==> config.mk <==
export PLATFORM = ihp-sg13g2
export DESIGN_NAME = pipelined_control_unit
export DESIGN_NICKNAME = d
export VERILOG_FILES = /design/src/rtl/riscv_ctrl_pkg.sv /design/src/rtl/control_decoder.sv /design/src/rtl/pipelined_control_unit.sv
export SDC_FILE = /design/constraint.sdc
export NUM_CORES = 1
export LEC_CHECK = 0
export BUFFER_PORTS_ARGS = -buffer_cell sg13g2_buf_4
export CAP_MARGIN = 15
export CORE_ASPECT_RATIO = 1.1
export CORE_MARGIN = 20
export CORE_UTILIZATION = 25
export DETAILED_ROUTE_END_ITERATION = 10
export GPL_TIMING_DRIVEN = 0
export PLACE_DENSITY = 0.39
export SYNTH_ARGS = -nofsm -noshare
export SYNTH_HDL_FRONTEND = slang
export SYNTH_SLANG_ARGS = --single-unit
==> constraint.sdc <==
create_clock -name clk -period 1.73 [get_ports clk]
set_input_delay 0.346 -clock clk [delete_from_list [all_inputs] [get_ports clk]]
set_output_delay 0.346 -clock clk [all_outputs]
set_load 0.1 [all_outputs]
==> src/rtl/riscv_ctrl_pkg.sv <==
// Shared definitions for the pipelined control unit.
//   - opcode encodings of the supported instruction classes
//   - ALU op class codes carried in the control bundle
//   - control bundle struct; the 9 low bits follow the order
//     {branch, mem_to_reg, reg_write, mem_read, mem_write, alu_src, alu_op}
//     and jump sits above them
//   - forwarding select encodings
package riscv_ctrl_pkg;

    localparam logic [6:0] OP_R    = 7'h33;
    localparam logic [6:0] OP_I    = 7'h13;
    localparam logic [6:0] OP_U    = 7'h37;
    localparam logic [6:0] OP_LOAD = 7'h03;
    localparam logic [6:0] OP_S    = 7'h23;
    localparam logic [6:0] OP_SB   = 7'h63;
    localparam logic [6:0] OP_JAL  = 7'h6F;
    localparam logic [6:0] OP_JALR = 7'h67;

    localparam int ALU_OP_W = 3;

    localparam logic [ALU_OP_W-1:0] ALU_R    = 3'd0;
    localparam logic [ALU_OP_W-1:0] ALU_I    = 3'd1;
    localparam logic [ALU_OP_W-1:0] ALU_U    = 3'd2;
    localparam logic [ALU_OP_W-1:0] ALU_LOAD = 3'd3;
    localparam logic [ALU_OP_W-1:0] ALU_S    = 3'd4;
    localparam logic [ALU_OP_W-1:0] ALU_SB   = 3'd5;
    localparam logic [ALU_OP_W-1:0] ALU_JAL  = 3'd6;
    localparam logic [ALU_OP_W-1:0] ALU_JALR = 3'd7;

    typedef struct packed {
        logic                jump;
        logic                branch;
        logic                mem_to_reg;
        logic                reg_write;
        logic                mem_read;
        logic                mem_write;
        logic                alu_src;
        logic [ALU_OP_W-1:0] alu_op;
    } ctrl_t;

    localparam logic [1:0] FWD_RF     = 2'b00;
    localparam logic [1:0] FWD_EX_MEM = 2'b10;
    localparam logic [1:0] FWD_MEM_WB = 2'b01;

endpackage

==> src/rtl/control_decoder.sv <==
// Combinational ID-stage decoder.
// Ports:
//   op        in   7  opcode of the instruction in ID
//   ctrl      out     decoded control bundle
//   rs1_used  out  1  instruction reads rs1
//   rs2_used  out  1  instruction reads rs2
//   illegal   out  1  opcode is not one of the supported classes
module control_decoder
    import riscv_ctrl_pkg::*;
#(
    parameter bit ILLEGAL_AS_NOP = 1'b1
) (
    input  logic [6:0] op,
    output ctrl_t      ctrl,
    output logic       rs1_used,
    output logic       rs2_used,
    output logic       illegal
);

    always_comb begin
        ctrl     = '0;
        rs1_used = 1'b0;
        rs2_used = 1'b0;
        illegal  = 1'b0;
        case (op)
            OP_R: begin
                ctrl.reg_write = 1'b1;
                ctrl.alu_op    = ALU_R;
                rs1_used       = 1'b1;
                rs2_used       = 1'b1;
            end
            OP_I: begin
                ctrl.reg_write = 1'b1;
                ctrl.alu_src   = 1'b1;
                ctrl.alu_op    = ALU_I;
                rs1_used       = 1'b1;
            end
            OP_U: begin
                ctrl.reg_write = 1'b1;
                ctrl.alu_src   = 1'b1;
                ctrl.alu_op    = ALU_U;
            end
            OP_LOAD: begin
                ctrl.mem_to_reg = 1'b1;
                ctrl.reg_write  = 1'b1;
                ctrl.mem_read   = 1'b1;
                ctrl.alu_src    = 1'b1;
                ctrl.alu_op     = ALU_LOAD;
                rs1_used        = 1'b1;
            end
            OP_S: begin
                ctrl.mem_write = 1'b1;
                ctrl.alu_src   = 1'b1;
                ctrl.alu_op    = ALU_S;
                rs1_used       = 1'b1;
                rs2_used       = 1'b1;
            end
            OP_SB: begin
                ctrl.branch = 1'b1;
                ctrl.alu_op = ALU_SB;
                rs1_used    = 1'b1;
                rs2_used    = 1'b1;
            end
            OP_JAL: begin
                ctrl.jump      = 1'b1;
                ctrl.reg_write = 1'b1;
                ctrl.alu_op    = ALU_JAL;
            end
            OP_JALR: begin
                ctrl.jump      = 1'b1;
                ctrl.reg_write = 1'b1;
                ctrl.alu_op    = ALU_JALR;
                rs1_used       = 1'b1;
            end
            default: begin
                illegal = 1'b1;
                // legacy mode drives every control bit high
                if (!ILLEGAL_AS_NOP) ctrl = '1;
            end
        endcase
    end

endmodule

==> src/rtl/pipelined_control_unit.sv <==
// Pipelined control unit: decodes in ID, carries the control bundle through
// ID/EX, EX/MEM and MEM/WB, and produces stall, flush and EX forwarding selects.
// Ports:
//   clk, reset                          clock, async active-low reset
//   op_id_i, rs1_id_i, rs2_id_i, rd_id_i  instruction fields in ID
//   branch_taken_i                      EX branch compare result
//   pc_write_o, if_id_write_o           0 holds PC / IF/ID (load-use stall)
//   if_id_flush_o                       1 loads NOP into IF/ID (taken branch/jump)
//   ex_alu_src_o, ex_alu_op_o, ex_branch_o, ex_jump_o   EX-stage controls
//   fwd_a_o, fwd_b_o                    ALU operand source selects
//   mem_read_o, mem_write_o             MEM-stage controls
//   wb_reg_write_o, wb_mem_to_reg_o, wb_rd_o  WB-stage controls
//   illegal_o                           sticky illegal-opcode flag
module pipelined_control_unit
    import riscv_ctrl_pkg::*;
#(
    parameter int ALU_OP_WIDTH   = 3,
    parameter int REG_ADDR_WIDTH = 5,
    parameter bit ILLEGAL_AS_NOP = 1'b1
) (
    input  logic                      clk,
    input  logic                      reset,
    input  logic [6:0]                op_id_i,
    input  logic [REG_ADDR_WIDTH-1:0] rs1_id_i,
    input  logic [REG_ADDR_WIDTH-1:0] rs2_id_i,
    input  logic [REG_ADDR_WIDTH-1:0] rd_id_i,
    input  logic                      branch_taken_i,
    output logic                      pc_write_o,
    output logic                      if_id_write_o,
    output logic                      if_id_flush_o,
    output logic                      ex_alu_src_o,
    output logic [ALU_OP_WIDTH-1:0]   ex_alu_op_o,
    output logic                      ex_branch_o,
    output logic                      ex_jump_o,
    output logic [1:0]                fwd_a_o,
    output logic [1:0]                fwd_b_o,
    output logic                      mem_read_o,
    output logic                      mem_write_o,
    output logic                      wb_reg_write_o,
    output logic                      wb_mem_to_reg_o,
    output logic [REG_ADDR_WIDTH-1:0] wb_rd_o,
    output logic                      illegal_o
);

    typedef logic [REG_ADDR_WIDTH-1:0] reg_addr_t;

    ctrl_t     id_ctrl;
    logic      id_rs1_used;
    logic      id_rs2_used;
    logic      id_illegal;
    reg_addr_t id_rd;
    reg_addr_t id_rs1;
    reg_addr_t id_rs2;

    ctrl_t     ex_ctrl;
    reg_addr_t ex_rd;
    reg_addr_t ex_rs1;
    reg_addr_t ex_rs2;

    logic      em_reg_write;
    logic      em_mem_to_reg;
    logic      em_mem_read;
    logic      em_mem_write;
    reg_addr_t em_rd;

    logic      mw_reg_write;
    logic      mw_mem_to_reg;
    reg_addr_t mw_rd;

    logic      illegal_q;
    logic      load_use;
    logic      flush;
    logic      stall;

    control_decoder #(
        .ILLEGAL_AS_NOP (ILLEGAL_AS_NOP)
    ) u_decoder (
        .op       (op_id_i),
        .ctrl     (id_ctrl),
        .rs1_used (id_rs1_used),
        .rs2_used (id_rs2_used),
        .illegal  (id_illegal)
    );

    // An illegal opcode in NOP mode becomes a true bubble, rd included.
    // Unused source fields are zeroed so they can never match a destination.
    assign id_rd  = (id_illegal && ILLEGAL_AS_NOP) ? '0 : rd_id_i;
    assign id_rs1 = id_rs1_used ? rs1_id_i : '0;
    assign id_rs2 = id_rs2_used ? rs2_id_i : '0;

    assign load_use = ex_ctrl.mem_read && (ex_rd != '0) &&
                      ((id_rs1_used && (ex_rd == rs1_id_i)) ||
                       (id_rs2_used && (ex_rd == rs2_id_i)));
    assign flush    = (ex_ctrl.branch && branch_taken_i) || ex_ctrl.jump;
    // a taken redirect discards the dependent instruction, so no hold is needed
    assign stall    = load_use && !flush;

    always_ff @(posedge clk or negedge reset) begin
        if (!reset) begin
            ex_ctrl       <= '0;
            ex_rd         <= '0;
            ex_rs1        <= '0;
            ex_rs2        <= '0;
            em_reg_write  <= 1'b0;
            em_mem_to_reg <= 1'b0;
            em_mem_read   <= 1'b0;
            em_mem_write  <= 1'b0;
            em_rd         <= '0;
            mw_reg_write  <= 1'b0;
            mw_mem_to_reg <= 1'b0;
            mw_rd         <= '0;
            illegal_q     <= 1'b0;
        end else begin
            if (stall || flush) begin
                ex_ctrl <= '0;
                ex_rd   <= '0;
                ex_rs1  <= '0;
                ex_rs2  <= '0;
            end else begin
                ex_ctrl <= id_ctrl;
                ex_rd   <= id_rd;
                ex_rs1  <= id_rs1;
                ex_rs2  <= id_rs2;
            end
            em_reg_write  <= ex_ctrl.reg_write;
            em_mem_to_reg <= ex_ctrl.mem_to_reg;
            em_mem_read   <= ex_ctrl.mem_read;
            em_mem_write  <= ex_ctrl.mem_write;
            em_rd         <= ex_rd;
            mw_reg_write  <= em_reg_write;
            mw_mem_to_reg <= em_mem_to_reg;
            mw_rd         <= em_rd;
            illegal_q     <= illegal_q || id_illegal;
        end
    end

    function automatic logic [1:0] fwd_sel(input logic      em_wr,
                                           input reg_addr_t em_dst,
                                           input logic      mw_wr,
                                           input reg_addr_t mw_dst,
                                           input reg_addr_t src);
        if (em_wr && (em_dst != '0) && (em_dst == src))      return FWD_EX_MEM;
        else if (mw_wr && (mw_dst != '0) && (mw_dst == src)) return FWD_MEM_WB;
        else                                                 return FWD_RF;
    endfunction

    assign fwd_a_o = fwd_sel(em_reg_write, em_rd, mw_reg_write, mw_rd, ex_rs1);
    assign fwd_b_o = fwd_sel(em_reg_write, em_rd, mw_reg_write, mw_rd, ex_rs2);

    assign pc_write_o      = !stall;
    assign if_id_write_o   = !stall;
    assign if_id_flush_o   = flush;
    assign ex_alu_src_o    = ex_ctrl.alu_src;
    assign ex_alu_op_o     = ALU_OP_WIDTH'(ex_ctrl.alu_op);
    assign ex_branch_o     = ex_ctrl.branch;
    assign ex_jump_o       = ex_ctrl.jump;
    assign mem_read_o      = em_mem_read;
    assign mem_write_o     = em_mem_write;
    assign wb_reg_write_o  = mw_reg_write;
    assign wb_mem_to_reg_o = mw_mem_to_reg;
    assign wb_rd_o         = mw_rd;
    assign illegal_o       = illegal_q;

endmodule
# --- Yosys cells after proc, flatten, opt, wreduce, memory -nomap -nowiden ---
# Cells that the tools add are included.
totals:
  register_bits: 42
  output_inout_bits: 23
  elab_cells: 82
classes:
  n_eq_ne: 14
  mux: 21
  reduce_logical: 27
ops:
  columns: ["op", "count"]
  rows:
  - ["equality test 5 bit", 6]
  - ["2-to-1 mux 5 bit", 6]
  - ["equality test 7 x 6 -> 1 bit, second input constant", 3]
  - ["equality test 7 bit, second input constant", 3]
  - ["one-hot mux 3 bit (7 select lines)", 1]
  - ["nonzero test 5 bit", 3]
  - ["logical AND 1 bit", 12]
  - ["OR reduction 6 bit", 2]
  - ["2-to-1 mux 1 bit", 11]
  - ["2-to-1 mux 10 bit", 1]
  - ["OR reduction 8 bit", 1]
  - ["equality test 7 x 2 -> 1 bit, second input constant", 1]
  - ["equality test 7 x 5 -> 1 bit, second input constant", 1]
  - ["logical OR 1 bit", 4]
  - ["2-to-1 mux 2 bit", 2]
  - ["OR reduction 4 bit", 1]
  - ["OR reduction 3 bit", 1]
  - ["logical NOT 1 bit", 2]
  - ["OR reduction 2 bit", 1]

# --- Logic depth before layout (Yosys ltp) ---
# Gate-level depths: netlist (run 1).
logic_depth:
  ltp_word: 9
  mapped_depth: 8

# --- By module ---
# Synthesis (run 1) repeated with hierarchy kept, for this count alone.
unflattened:
  cells_unflattened: 193
  hier_area_um2: 3587.0
by_module_without_submodules:
  columns: ["mod", "n_inst", "cells_each", "area_each_um2", "seq_area_each_um2"]
  rows:
  - ["pipelined_control_unit", 1, 156, 3215.1, 2057.5]
  - ["control_decoder", 1, 37, 372.0, 0.0]

# --- Worst setup path after synthesis (run 1) ---
# Ideal clock, no wire load.
synth_timing:
  path_type: "register to output"
  from: "register em_rd[3]"
  to: "output port fwd_b_o[0]"
  arrival_ps: 2633
  t_required_ps: 1384
  setup_slack_ps: -1249
  path_stages_with_launch: 5
  path_buffers: 0
  cell_sequence: "dfrbpq_1 > xnor2_1 > nand3_1 > nor4_1 > nor4_1"
synth_via:
  elab_chain_len: 4
  elab_cells_between_ends: 5
  cone_classes: "eq/ne (1); mux (1); reduce/logical (3)"
synth_rtl:
  columns: ["element", "line_no", "text"]
  rows:
  - ["start, declared", "pipelined_control_unit.sv:64", "reg_addr_t em_rd;"]
  - ["start signal, assigned", "pipelined_control_unit.sv:129", "em_rd <= ex_rd;"]
  - ["nonzero test 5 bit", "pipelined_control_unit.sv:142", "if (em_wr && (em_dst != '0) && (em_dst == src)) return FWD_EX_MEM;"]
  - ["logical AND 1 bit", "pipelined_control_unit.sv:142", null]
  - ["logical AND 1 bit *", "pipelined_control_unit.sv:142", null]
  - ["2-to-1 mux 2 bit *", "pipelined_control_unit.sv:142", null]
  - ["end, declared", "pipelined_control_unit.sv:36", "output logic [1:0] fwd_b_o,"]
# Mark *: on every way between the ends. The rest lies on a longest branch, timed or not.

# --- Worst setup path in the final report (run 1) ---
layout_timing:
  from: "input port op_id_i[6]"
  to: "output port pc_write_o"
layout_via:
  elab_chain_len: 8
  elab_cells_between_ends: 16
  cone_classes: "eq/ne (6); mux (2); reduce/logical (8)"
layout_rtl:
  columns: ["element", "line_no", "text"]
  rows:
  - ["start, declared", "pipelined_control_unit.sv:23", "input logic [6:0] op_id_i,"]
  - ["equality test 7 x 6 -> 1 bit, or another cell as far along", "control_decoder.sv:25", "case (op)"]
  - ["OR reduction 6 bit (no source line) or OR reduction 3 bit (tied branches)", null, null]
  - ["2-to-1 mux 1 bit", "control_decoder.sv:25", null]
  - ["logical AND 1 bit, on equally long branches", "pipelined_control_unit.sv:92, pipelined_control_unit.sv:93", null]
  - ["logical OR 1 bit *", "pipelined_control_unit.sv:92", "((id_rs1_used && (ex_rd == rs1_id_i)) ||"]
  - ["logical AND 1 bit *", "pipelined_control_unit.sv:91", "assign load_use = ex_ctrl.mem_read && (ex_rd != '0) &&"]
  - ["logical AND 1 bit *", "pipelined_control_unit.sv:96", "assign stall = load_use && !flush;"]
  - ["logical NOT 1 bit *", "pipelined_control_unit.sv:150", "assign pc_write_o = !stall;"]
  - ["end, declared", "pipelined_control_unit.sv:28", "output logic pc_write_o,"]
# Marks and branches as above.

==> results.rst, run 1 <==
.. list-table::
   :header-rows: 1

   * - Metric
     - Value
   * - Outcome
     - completed
   * - Total of fill cells in the finished design
     - 835
   * - Required time at the endpoint of the critical path
     - 1.38 ns
   * - Placer congestion estimate
     - 0.505
   * - Max Fanout on Critical Path
     - 6
   * - Worst-case reg-to-reg path depth
     - 13
   * - Width of the die
     - 152 µm
   * - Number of buffers created by CTS
     - 9
   * - Placed instance count
     - 237
   * - Number of top-level design ports
     - 48
   * - Leakage power
     - 545 nW
   * - Avg Cell Area, Syn
     - 19.1 µm²
   * - Worst-case vdd ir drop
     - 4570 µV
   * - Net count of the finished layout
     - 307
   * - Overflow after GRT
     - 0
   * - F_max
     - 584 MHz
   * - Htree depth
     - 3
   * - Root buf cell
     - sg13g2_buf_4
   * - Synth Cell Area
     - 3440 µm²
   * - Number of storage elements in the synthesis netlist
     - 40
   * - CTS tree
     - done
   * - Worst Path Arrival
     - 1.37 ns
   * - Ys Warns
     - 1
   * - Cell Count, Final, Fillers Out
     - 285
   * - First DRT Iteration DRCs
     - 69
   * - Number of buffers between clock root and the deepest sink
     - 2
   * - Row Count
     - 31
   * - Global-route total usage across every layer
     - 0.0481
   * - Proportion of synthesized chip area in sequential cells
     - 0.570
   * - Part of the power in registers
     - 0.680
   * - Antenna violations before repair
     - 0
   * - Die Outline Area
     - 24700 µm²
   * - Number of global-route vias before repair
     - 1817
   * - Number of cells on the worst hold path
     - 0
   * - Switching share of total power
     - 0.165
   * - Global-route wire length before repair
     - 12800 µm
   * - Final setup fails
     - 0
   * - Count of buffers from port buffering
     - 46
   * - Max-cap check violation count
     - 0
   * - Unrepaired setup endpoints after global routing
     - true
   * - Layout Utilization
     - 0.370
   * - Yosys cell types
     - 26
   * - Worst slack on hold paths
     - 0.197 ns
   * - Remaining antenna violation count after routing
     - 0
   * - Relative contribution of combinational cells to total power
     - 0.086
   * - Most frequent standard cell in the layout excluding fill and tap cells
     - sg13g2_buf_4
   * - Power per standard cell area
     - 388 nW/µm²
   * - CP Launch Type
     - input port
   * - Number of vias per cell after detailed routing
     - 5.60
   * - Fin Clk Skew
     - 0.00328 ns
   * - Largest net degree at the start of global routing
     - 9
   * - Mean routed wirelength per cell
     - 28.2 µm
   * - Share of cells above drive strength 1
     - 0.319
   * - FF-to-FF setup slack
     - 0.17 ns
   * - Layout overhead on the synthesized area
     - 40.3%
   * - Total Routed Length
     - 8030 µm
   * - Metal4 WL
     - 280 µm
   * - Commonest non-fill, non-tap cells in the layout
     - 56 x sg13g2_buf_4, 50 x sg13g2_buf_1, 29 x sg13g2_dfrbpq_1
   * - Type of the worst setup path
     - input port to output pin
   * - Final Max Tran Viols
     - 0
   * - Wire length on Metal2
     - 4380 µm
   * - Placed Instance Area
     - 4270 µm²
   * - Number of tap instances
     - 0
   * - Classification of the worst-slack hold path
     - flip-flop to flip-flop
   * - Initial core utilization
     - 0.263
   * - Psw
     - 0.000309 W
   * - Min cycle time layout
     - 1.71 ns
   * - Area of all placed cells without fillers
     - 4820 µm²
   * - Number of hold violations in the final report
     - 0
   * - Std-Cell Core Area
     - 13000 µm²
   * - First drt pass iteration count
     - 4
   * - Number of instances in the synthesized netlist
     - 180
   * - Detailed-route DRC error count
     - 0
   * - Final worst-path cycle share
     - 0.991
   * - Worst Tran Pin Value
     - 0.314 ns
   * - Clock edge transition at the registers on the reported setup and hold paths
     - 0.04 ns
   * - Worst Hold Launch
     - ex_ctrl[6]$_DFF_PN0_
   * - Vertical die dimension
     - 163 µm
   * - Critical path capture point type
     - output pin
   * - Sinks on the clock net
     - 40
   * - Power share of the clock group
     - 0.234
   * - N_diodes
     - 0
   * - Internal Power
     - 0.00156 W
   * - Final HPWL DP
     - 6010 µm
   * - Max transition margin
     - 0.875
   * - Detailed-route via count
     - 1595
   * - Destination of the worst register-to-register timing path
     - ex_ctrl[6]$_DFF_PN0_
   * - Net count after synthesis
     - 205
   * - Capture endpoint of the worst hold path
     - em_reg_write$_DFF_PN0_
   * - Number of max-fanout violations in the final report
     - 0
   * - Startpoint of the lowest-slack register-to-register path
     - ex_rd[1]$_DFF_PN0_
   * - Total length of routed Metal3 wires
     - 3370 µm
   * - Worst-Skew Late Latency
     - 0.23 ns
-- cell usage after synthesis --
cell type | count | area share
sg13g2_nor2_1 | 22 | 0.046
sg13g2_nand2_1 | 7 | 0.015
sg13g2_xor2_1 | 24 | 0.10
sg13g2_a21oi_2 | 2 | 0.0084
sg13g2_nand3_1 | 15 | 0.040
sg13g2_and3_1 | 1 | 0.0037
sg13g2_nand3b_1 | 2 | 0.0074
sg13g2_or4_1 | 4 | 0.017
sg13g2_or2_2 | 1 | 0.0032
sg13g2_o21ai_1 | 7 | 0.018
sg13g2_and2_1 | 2 | 0.0053
sg13g2_or2_1 | 1 | 0.0026
sg13g2_nor4_2 | 1 | 0.0063
sg13g2_a22oi_1 | 1 | 0.0032
sg13g2_a21oi_1 | 5 | 0.013
sg13g2_dfrbpq_1 | 40 | 0.57
sg13g2_buf_8 | 3 | 0.021
sg13g2_xnor2_1 | 7 | 0.030
sg13g2_nor2b_1 | 2 | 0.0053
sg13g2_buf_2 | 1 | 0.0026
sg13g2_nand4_1 | 1 | 0.0032
sg13g2_inv_1 | 7 | 0.011
sg13g2_nand2b_1 | 4 | 0.011
sg13g2_nor4_1 | 12 | 0.038
sg13g2_nor3_1 | 3 | 0.0079
sg13g2_buf_1 | 5 | 0.011
-- routing by layer --
metal / track usage / share of wire
Metal2: 0.129 / 0.55
Metal3: 0.0703 / 0.42
Metal4: 0.00170 / 0.035
Metal5: 0 / 0
-- worst max-delay path by stage --
stage                       startpoint          to  slack (ns)
floorplan           em_rd[1]$_DFF_PN0_  fwd_a_o[0]       -0.24
global placement            op_id_i[1]  pc_write_o       -0.16
detailed placement          op_id_i[6]  pc_write_o       -0.45
CTS                         op_id_i[6]  pc_write_o      -0.007
global route                op_id_i[6]  pc_write_o       -0.07
finish                      op_id_i[6]  pc_write_o        0.02
-- power groups by stage --
| stage | Combinational, W | Sequential [W] | Clock, W |
|---|---|---|---|
| floorplan | 0.0000581 | 0.00130 | 0 |
| global placement | 0.000138 | 0.00129 | 0 |
| detailed placement | 0.000142 | 0.00129 | 0 |
| CTS | 0.000161 | 0.00127 | 0.000454 |
| global route | 0.000175 | 0.00127 | 0.000491 |
| finish | 0.000160 | 0.00127 | 0.000439 |
-- layout make-up --
cell class	count	area (µm²)	share of cell area
Buffer	9	154	0.0320
Clock buffer	14	167	0.0346
Inverter	7	38.1	0.00790
Multi-Input combinational cell	124	1400	0.291
Sequential cell	40	1980	0.410
Timing Repair Buffer	91	1080	0.224
-- critical path, cell delays in order --
cell	delay (ns)
sg13g2_buf_16	0.05
sg13g2_buf_16	0.06
sg13g2_nand3b_1	0.12
sg13g2_buf_2	0.11
sg13g2_a21oi_2	0.09
sg13g2_nand3_1	0.13
sg13g2_a21oi_2	0.11
sg13g2_buf_8	0.10
sg13g2_nand2_2	0.06
sg13g2_buf_8	0.10
sg13g2_buf_16	0.08
-- per-stage QoR --
stage                     power (W)   TNS, ns  worst slack [ns]
final                       0.00187         0            0.0162
after global routing        0.00194    -0.124           -0.0723
after CTS                   0.00189  -0.00663          -0.00663
after detailed placement    0.00143    -0.836            -0.450
after global placement      0.00143    -0.252            -0.158
after floorplan             0.00136    -0.558            -0.236
-- logic make-up (layout without fill, tap and decap cells) --
| family | after synthesis | in the layout | share of synthesized area |
|---|---|---|---|
| and+or+nand+nor | 78 | 78 | 0.211 |
| AOI/OAI and AO/OA | 15 | 15 | 0.0433 |
| DFF | 40 | 40 | 0.570 |
| xor gates and xnor gates | 31 | 31 | 0.131 |
| buffers and inverters | 16 | 121 | 0.0449 |
-- sequential cells by signal, indices dropped and copies added, names as in the netlist, 3 cells and up --
| register | flops |
|---|---|
| em_rd | 5 |
| ex_rd | 5 |
| ex_rs2 | 5 |
| ex_ctrl | 3 |
| wb_rd_o | 5 |
| ex_rs1 | 5 |
| ex_alu_op_o | 3 |
-- repair_timing --
item | CTS | global route
hold buffers | 0 | 0
setup buffers | 44 | 4
pin swaps | 7 | 5
endpoints found under the setup margin | 2 | 15
resized for setup | 19 | 5
(Power assumes the default switching activity.)
==> run 2: changes to the inputs <==
- RECOVER_POWER: default -> 50
==> results.rst, run 2 (same netlist as run 1, synthesis figures left out) <==
.. list-table::
   :header-rows: 1

   * - Metric
     - Value
   * - Outcome
     - completed
   * - Endpoint of the most critical setup path
     - pc_write_o
   * - Metal4 WL
     - 280 µm
   * - Final setup fails
     - 0
   * - Detailed-route DRC error count
     - 0
   * - Worst Path Arrival
     - 1.37 ns
   * - Launch point of the worst path
     - op_id_i[6]
   * - Commonest non-fill, non-tap cells in the layout
     - 55 x sg13g2_buf_4, 51 x sg13g2_buf_1, 34 x sg13g2_dfrbpq_1
   * - Critical path capture point type
     - output pin
   * - First drt pass iteration count
     - 4
   * - Total Routed Length
     - 8040 µm
   * - Area used by multi-input combinational logic
     - 1400 µm²
   * - Total of fill cells in the finished design
     - 837
   * - Most frequent standard cell in the layout excluding fill and tap cells
     - sg13g2_buf_4
   * - Htree depth
     - 3
   * - Root buf cell
     - sg13g2_buf_4
   * - Largest net degree at the start of global routing
     - 9
   * - CTS tree
     - done
   * - Number of top-level design ports
     - 48
   * - Number of tap instances
     - 0
   * - Type of the worst setup path
     - input port to output pin
   * - Worst Tran Pin Value
     - 0.314 ns
   * - Cell at the slowest stage of the critical path
     - sg13g2_nand3_1
   * - Leakage power
     - 545 nW
   * - Antenna violations before repair
     - 0
   * - Max Fanout on Critical Path
     - 6
   * - Overall power
     - 0.00187 W
   * - Vertical die dimension
     - 163 µm
   * - Final Max Tran Viols
     - 0
   * - Initial core utilization
     - 0.263
   * - Max-cap check violation count
     - 0
   * - Classification of the worst-slack hold path
     - flip-flop to flip-flop
   * - Mean routed wirelength per cell
     - 28.2 µm
   * - Number of buffers between clock root and the deepest sink
     - 2
   * - N_diodes
     - 0
   * - Number of vias per cell after detailed routing
     - 5.60
   * - Std-Cell Core Area
     - 13000 µm²
   * - Number of max-fanout violations in the final report
     - 0
   * - Total length of routed Metal3 wires
     - 3380 µm
   * - Overflow after GRT
     - 0
   * - Power per standard cell area
     - 389 nW/µm²
   * - Startpoint of the lowest-slack register-to-register path
     - ex_rd[1]$_DFF_PN0_
   * - Width of the die
     - 152 µm
   * - Net count of the finished layout
     - 307
   * - CP cell instances
     - buf_16 -> buf_16 -> nand3b_1 -> buf_2 -> a21oi_2 -> nand3_1 -> a21oi_2 -> buf_8 -> nand2_2 -> buf_8 -> buf_16
   * - F_max
     - 584 MHz
   * - Die Outline Area
     - 24700 µm²
   * - FF+latch area
     - 1970 µm²
   * - Fin Clk Skew
     - 0.00326 ns
   * - Detailed-route via count
     - 1595
   * - Share of cells above drive strength 1
     - 0.298
   * - Layout overhead on the synthesized area
     - 39.8%
   * - Sinks on the clock net
     - 40
   * - Number of global-route vias before repair
     - 1817
   * - Number of hold violations in the final report
     - 0
   * - Most common cell on crit path
     - sg13g2_buf_16
   * - First DRT Iteration DRCs
     - 69
   * - Post-cts hold buffer count
     - 0
   * - Worst-case reg-to-reg path depth
     - 13
   * - Unrepaired setup endpoints after global routing
     - true
   * - Worst-case vdd ir drop
     - 3570 µV
   * - Destination of the worst register-to-register timing path
     - ex_ctrl[6]$_DFF_PN0_
   * - CP Launch Type
     - input port
   * - Placer congestion estimate
     - 0.505
   * - Final HPWL DP
     - 6010 µm
   * - Remaining antenna violation count after routing
     - 0
   * - Max transition margin
     - 0.875
   * - Final worst-path cycle share
     - 0.991
   * - Number of buffers created by CTS
     - 9
   * - Global-route wire length before repair
     - 12800 µm
   * - Clock edge transition at the registers on the reported setup and hold paths
     - 0.04 ns
   * - Global-route total usage across every layer
     - 0.0481
   * - Count of buffers from port buffering
     - 46
   * - FF-to-FF setup slack
     - 0.17 ns
   * - Required time at the endpoint of the critical path
     - 1.38 ns
   * - Worst-Skew Late Latency
     - 0.23 ns
   * - Longest individual stage delay on the worst path
     - 0.13 ns
   * - Min cycle time layout
     - 1.71 ns
   * - Wire length on Metal2
     - 4380 µm
   * - Final total negative setup slack
     - 0 ns
   * - Row Count
     - 31
[run 2: changes by cell type in the layout (fill, tap and decap cells not counted)]
cell,delta
sg13g2_buf_1,+1
sg13g2_dfrbpq_2,-5
sg13g2_dfrbpq_1,+5
sg13g2_buf_4,-1
[run 2: metrics by stage]
step | instances | hold slack [ns] | setup slack [ns] | instance area (µm²) | util
after floorplan | 180 | 0.184 | -0.236 | 3520 | -
after global placement | 226 | 0.185 | -0.158 | 4190 | 0.321
after detailed placement | 237 | 0.184 | -0.450 | 4270 | 0.327
after CTS | 294 | 0.197 | -0.00663 | 4910 | 0.376
after global routing | 285 | 0.198 | -0.0723 | 4810 | 0.368
final | 285 | 0.197 | 0.0162 | 4810 | 0.368
[run 2: worst min path at each step]
stage | cells after the start | to | slack [ns] | from
floorplan | 0 | em_reg_write$_DFF_PN0_ | 0.18 | ex_ctrl[6]$_DFF_PN0_
global placement | 0 | em_reg_write$_DFF_PN0_ | 0.18 | ex_ctrl[6]$_DFF_PN0_
detailed placement | 0 | em_reg_write$_DFF_PN0_ | 0.18 | ex_ctrl[6]$_DFF_PN0_
CTS | 0 | em_reg_write$_DFF_PN0_ | 0.20 | ex_ctrl[6]$_DFF_PN0_
global route | 0 | em_reg_write$_DFF_PN0_ | 0.20 | ex_ctrl[6]$_DFF_PN0_
finish | 0 | em_reg_write$_DFF_PN0_ | 0.20 | ex_ctrl[6]$_DFF_PN0_
[run 2: per-layer routing]
layer,share of wire,global-route usage,vias up
Metal1,-,-,851
Metal2,0.54,0.129,706
Metal3,0.42,0.0703,38
Metal4,0.035,0.00170,0
Metal5,0,0,-
[run 2: repair_timing]
action / CTS / global route
gates resized for setup: 19 / 5
endpoints found under the setup margin: 2 / 15
setup buffers: 44 / 4
pin swaps: 7 / 5
endpoints found under the hold margin: 0 / 0
[run 2: where the power goes]
part	total, W	switching [W]	internal [W]
clock network	0.000439	0.000216	0.000223
logic	0.000159	0.0000843	0.0000751
registers	0.00127	0.00000925	0.00126
total	0.00187	0.000309	0.00156
[run 2: worst max-delay path, delay by kind of cell]
kind | cells | cell delay [ns]
buffers and inverters | 6 | 0.50
AOI/OAI and AO/OA | 2 | 0.20
and+or+nand+nor | 3 | 0.31
[run 2: area by class of cell]
type	count	area share
flip-flops and latches	40	0.410
multi-input cells	124	0.292
repair buffers	91	0.223
clock buffers	14	0.0347
plain buffers	9	0.0321
inverters	7	0.00793
==> run 3: changes to the inputs <==
- ABC_AREA: default -> 1
- RECOVER_POWER: 50 -> 100
==> results.rst, run 3 <==
.. list-table::
   :header-rows: 1

   * - Metric
     - Value
   * - Outcome
     - completed
   * - Placed Instance Area
     - 4300 µm²
   * - Mean routed wirelength per cell
     - 27.0 µm
   * - Root buf cell
     - sg13g2_buf_4
   * - Classification of the worst-slack hold path
     - flip-flop to flip-flop
   * - Destination of the worst register-to-register timing path
     - ex_alu_op_o[2]$_DFF_PN0_
   * - Place WS
     - -0.00619 ns
   * - Sinks on the clock net
     - 40
   * - Final total negative setup slack
     - 0 ns
   * - Share of cells above drive strength 1
     - 0.260
   * - Largest net degree at the start of global routing
     - 9
   * - Final HPWL DP
     - 5760 µm
   * - Overflow after GRT
     - 0
   * - CP Buf/Inv Count
     - 4
   * - Worst Path Arrival
     - 1.25 ns
   * - Layout overhead on the synthesized area
     - 19.8%
   * - Ys Warns
     - 1
   * - Top routing layer used
     - Metal4
   * - Number of buffers between clock root and the deepest sink
     - 2
   * - Unrepaired setup endpoints after global routing
     - false
   * - F_max
     - 627 MHz
   * - Max-cap check violation count
     - 0
   * - First DRT Iteration DRCs
     - 28
   * - Std-Cell Core Area
     - 13600 µm²
   * - Critical path depth in cells
     - 11
   * - Worst slack on hold paths
     - 0.198 ns
   * - First drt pass iteration count
     - 4
   * - Startpoint of the lowest-slack register-to-register path
     - ex_rd[2]$_DFF_PN0_
   * - Global-route wire length before repair
     - 10700 µm
   * - Power per standard cell area
     - 440 nW/µm²
   * - Total length of routed Metal3 wires
     - 2980 µm
   * - Number of top-level design ports
     - 48
   * - Overall power
     - 0.00185 W
   * - Min cycle time layout
     - 1.60 ns
   * - Remaining antenna violation count after routing
     - 0
   * - Initial core utilization
     - 0.257
   * - Type of the worst setup path
     - input port to output pin
   * - Share of the synthesized area in the top cell type
     - 0.558
   * - CP cell instances
     - buf_4 -> inv_4 -> nand2_2 -> nor2_1 -> nand2_2 -> nand2_2 -> nor2_2 -> nor2b_2 -> nand2_2 -> buf_2 -> buf_4
   * - Commonest non-fill, non-tap cells in the layout
     - 42 x sg13g2_buf_1, 39 x sg13g2_dfrbpq_1, 33 x sg13g2_buf_4
   * - Number of storage elements in the synthesis netlist
     - 40
   * - Avg Cell Area, Syn
     - 19.2 µm²
   * - Area leader, netlist
     - sg13g2_dfrbpq_1
   * - Critical path capture point type
     - output pin
   * - Net count of the finished layout
     - 278
   * - Main synth FF type
     - sg13g2_dfrbpq_1
   * - Top delay family on crit path
     - simple AND/OR/NAND/NOR gates
   * - CTS tree
     - done
   * - Final setup fails
     - 0
   * - Leakage power
     - 600 nW
   * - Worst-case reg-to-reg path depth
     - 10
   * - Capture endpoint of the worst hold path
     - em_reg_write$_DFF_PN0_
   * - Die Outline Area
     - 25100 µm²
   * - Wire length on Metal2
     - 3990 µm
   * - Synth Cell Area
     - 3510 µm²
   * - Row Count
     - 32
   * - Fin Clk Skew
     - 0.00461 ns
   * - Area of all placed cells without fillers
     - 4210 µm²
   * - Number of global-route vias before repair
     - 1567
   * - Longest individual stage delay on the worst path
     - 0.14 ns
   * - Leading cell type by number of instances after synthesis
     - sg13g2_dfrbpq_1
   * - CP Launch Type
     - input port
   * - Worst Tran Pin Value
     - 0.427 ns
   * - Vertical die dimension
     - 164 µm
   * - Yosys cell types
     - 27
   * - Width of the die
     - 153 µm
   * - Worst-case vdd ir drop
     - 5500 µV
   * - Detailed-route via count
     - 1365
   * - Total Routed Length
     - 6970 µm
   * - Max Fanout on Critical Path
     - 6
   * - Most frequent standard cell in the layout excluding fill and tap cells
     - sg13g2_buf_1
   * - Worst Slack Setup Final
     - 0.134 ns
   * - Worst-Skew Late Latency
     - 0.22 ns
   * - Proportion of synthesized chip area in sequential cells
     - 0.558
   * - N_diodes
     - 0
   * - Placer congestion estimate
     - 0.519
   * - Antenna violations before repair
     - 0
   * - FF-to-FF setup slack
     - 0.32 ns
   * - Final worst-path cycle share
     - 0.922
   * - Detailed-route DRC error count
     - 0
   * - Most common cell on crit path
     - sg13g2_nand2_2
   * - Count of buffers from port buffering
     - 47
   * - Metal4 WL
     - 3 µm
   * - Net count after synthesis
     - 208
   * - Number of hold violations in the final report
     - 0
   * - Number of cells on the worst hold path
     - 0
   * - Required time at the endpoint of the critical path
     - 1.38 ns
   * - Total of fill cells in the finished design
     - 953
   * - Global-route total usage across every layer
     - 0.0402
   * - Number of instances in the synthesized netlist
     - 183
   * - Most frequent cells after synthesis
     - 40 x sg13g2_dfrbpq_1, 20 x sg13g2_inv_1, 18 x sg13g2_xnor2_1
   * - Cell at the slowest stage of the critical path
     - sg13g2_nor2_1
   * - Cells taking the most area after synthesis
     - sg13g2_dfrbpq_1 56%, sg13g2_xnor2_1 7.4%, sg13g2_nor3_2 6.5%
   * - Number of vias per cell after detailed routing
     - 5.29
   * - Final Max Tran Viols
     - 0
   * - Number of max-fanout violations in the final report
     - 0
   * - Number of buffers created by CTS
     - 9
   * - Number of tap instances
     - 0
   * - Htree depth
     - 3
   * - Worst Hold Launch
     - ex_ctrl[6]$_DFF_PN0_
   * - Clock edge transition at the registers on the reported setup and hold paths
     - 0.04 ns
   * - Max transition margin
     - 0.830
==> run 3: area by class of cell <==
| class | instances | area, µm² | area share |
|---|---|---|---|
| plain buffers | 6 | 45.4 | 0.0108 |
| clock buffers | 16 | 181 | 0.0431 |
| inverters | 23 | 138 | 0.0328 |
| multi-input cells | 114 | 1270 | 0.302 |
| flip-flops and latches | 40 | 1960 | 0.466 |
| repair buffers | 59 | 611 | 0.145 |
==> run 3: repair_timing <==
action | CTS | global route
resized for setup | 0 | 2
hold buffers | 0 | 0
setup buffers | 0 | 3
endpoints found under the setup margin | 0 | 1
==> run 3: metrics by stage <==
step / std cells / utilization
finish: 258 / 0.308
CTS: 255 / 0.328
global route: 258 / 0.308
global placement: 230 / 0.310
detailed placement: 239 / 0.315
floorplan: 183 / -
==> run 3: where the power goes <==
part,total [W],switching (W),internal (W)
Clock,0.000449,0.000212,0.000236
Combinational,0.000128,0.0000737,0.0000542
Sequential,0.00127,0.00000940,0.00126
Total,0.00185,0.000295,0.00155
==> run 3: worst max-delay path by stage <==
stage                            start                  end
floorplan           em_rd[4]$_DFF_PN0_           fwd_b_o[0]
global placement            op_id_i[1]           pc_write_o
detailed placement          op_id_i[1]  ex_rs1[1]$_DFF_PN0_
CTS                         op_id_i[1]           pc_write_o
global route                op_id_i[1]           pc_write_o
finish                      op_id_i[6]           pc_write_o
==> run 3: per-layer routing <==
metal,global-route usage,vias up
Metal1,-,764
Metal4,0,0
Metal3,0.0601,2
Metal5,0,-
Metal2,0.107,599
==> run 3: worst register-to-register path: stages, from the launching register on <==
cell             delay, ns
sg13g2_dfrbpq_1       0.25
sg13g2_xnor2_1        0.12
sg13g2_nand2_1        0.06
sg13g2_nor2_1         0.08
sg13g2_nand3_1        0.08
sg13g2_nand2_1        0.05
sg13g2_nand2_2        0.09
sg13g2_nand2_1        0.11
sg13g2_buf_1          0.15
sg13g2_buf_1          0.21
sg13g2_a21oi_1        0.07
==> run 3: cells by family (layout without fill, tap and decap cells) <==
logic type / count (synthesis) / count (layout) / share of synthesized area
flops: 40 / 40 / 0.558
buf+inv: 29 / 104 / 0.0610
compound gates: 7 / 7 / 0.0232
simple gates: 78 / 78 / 0.238
xor+xnor: 29 / 29 / 0.120
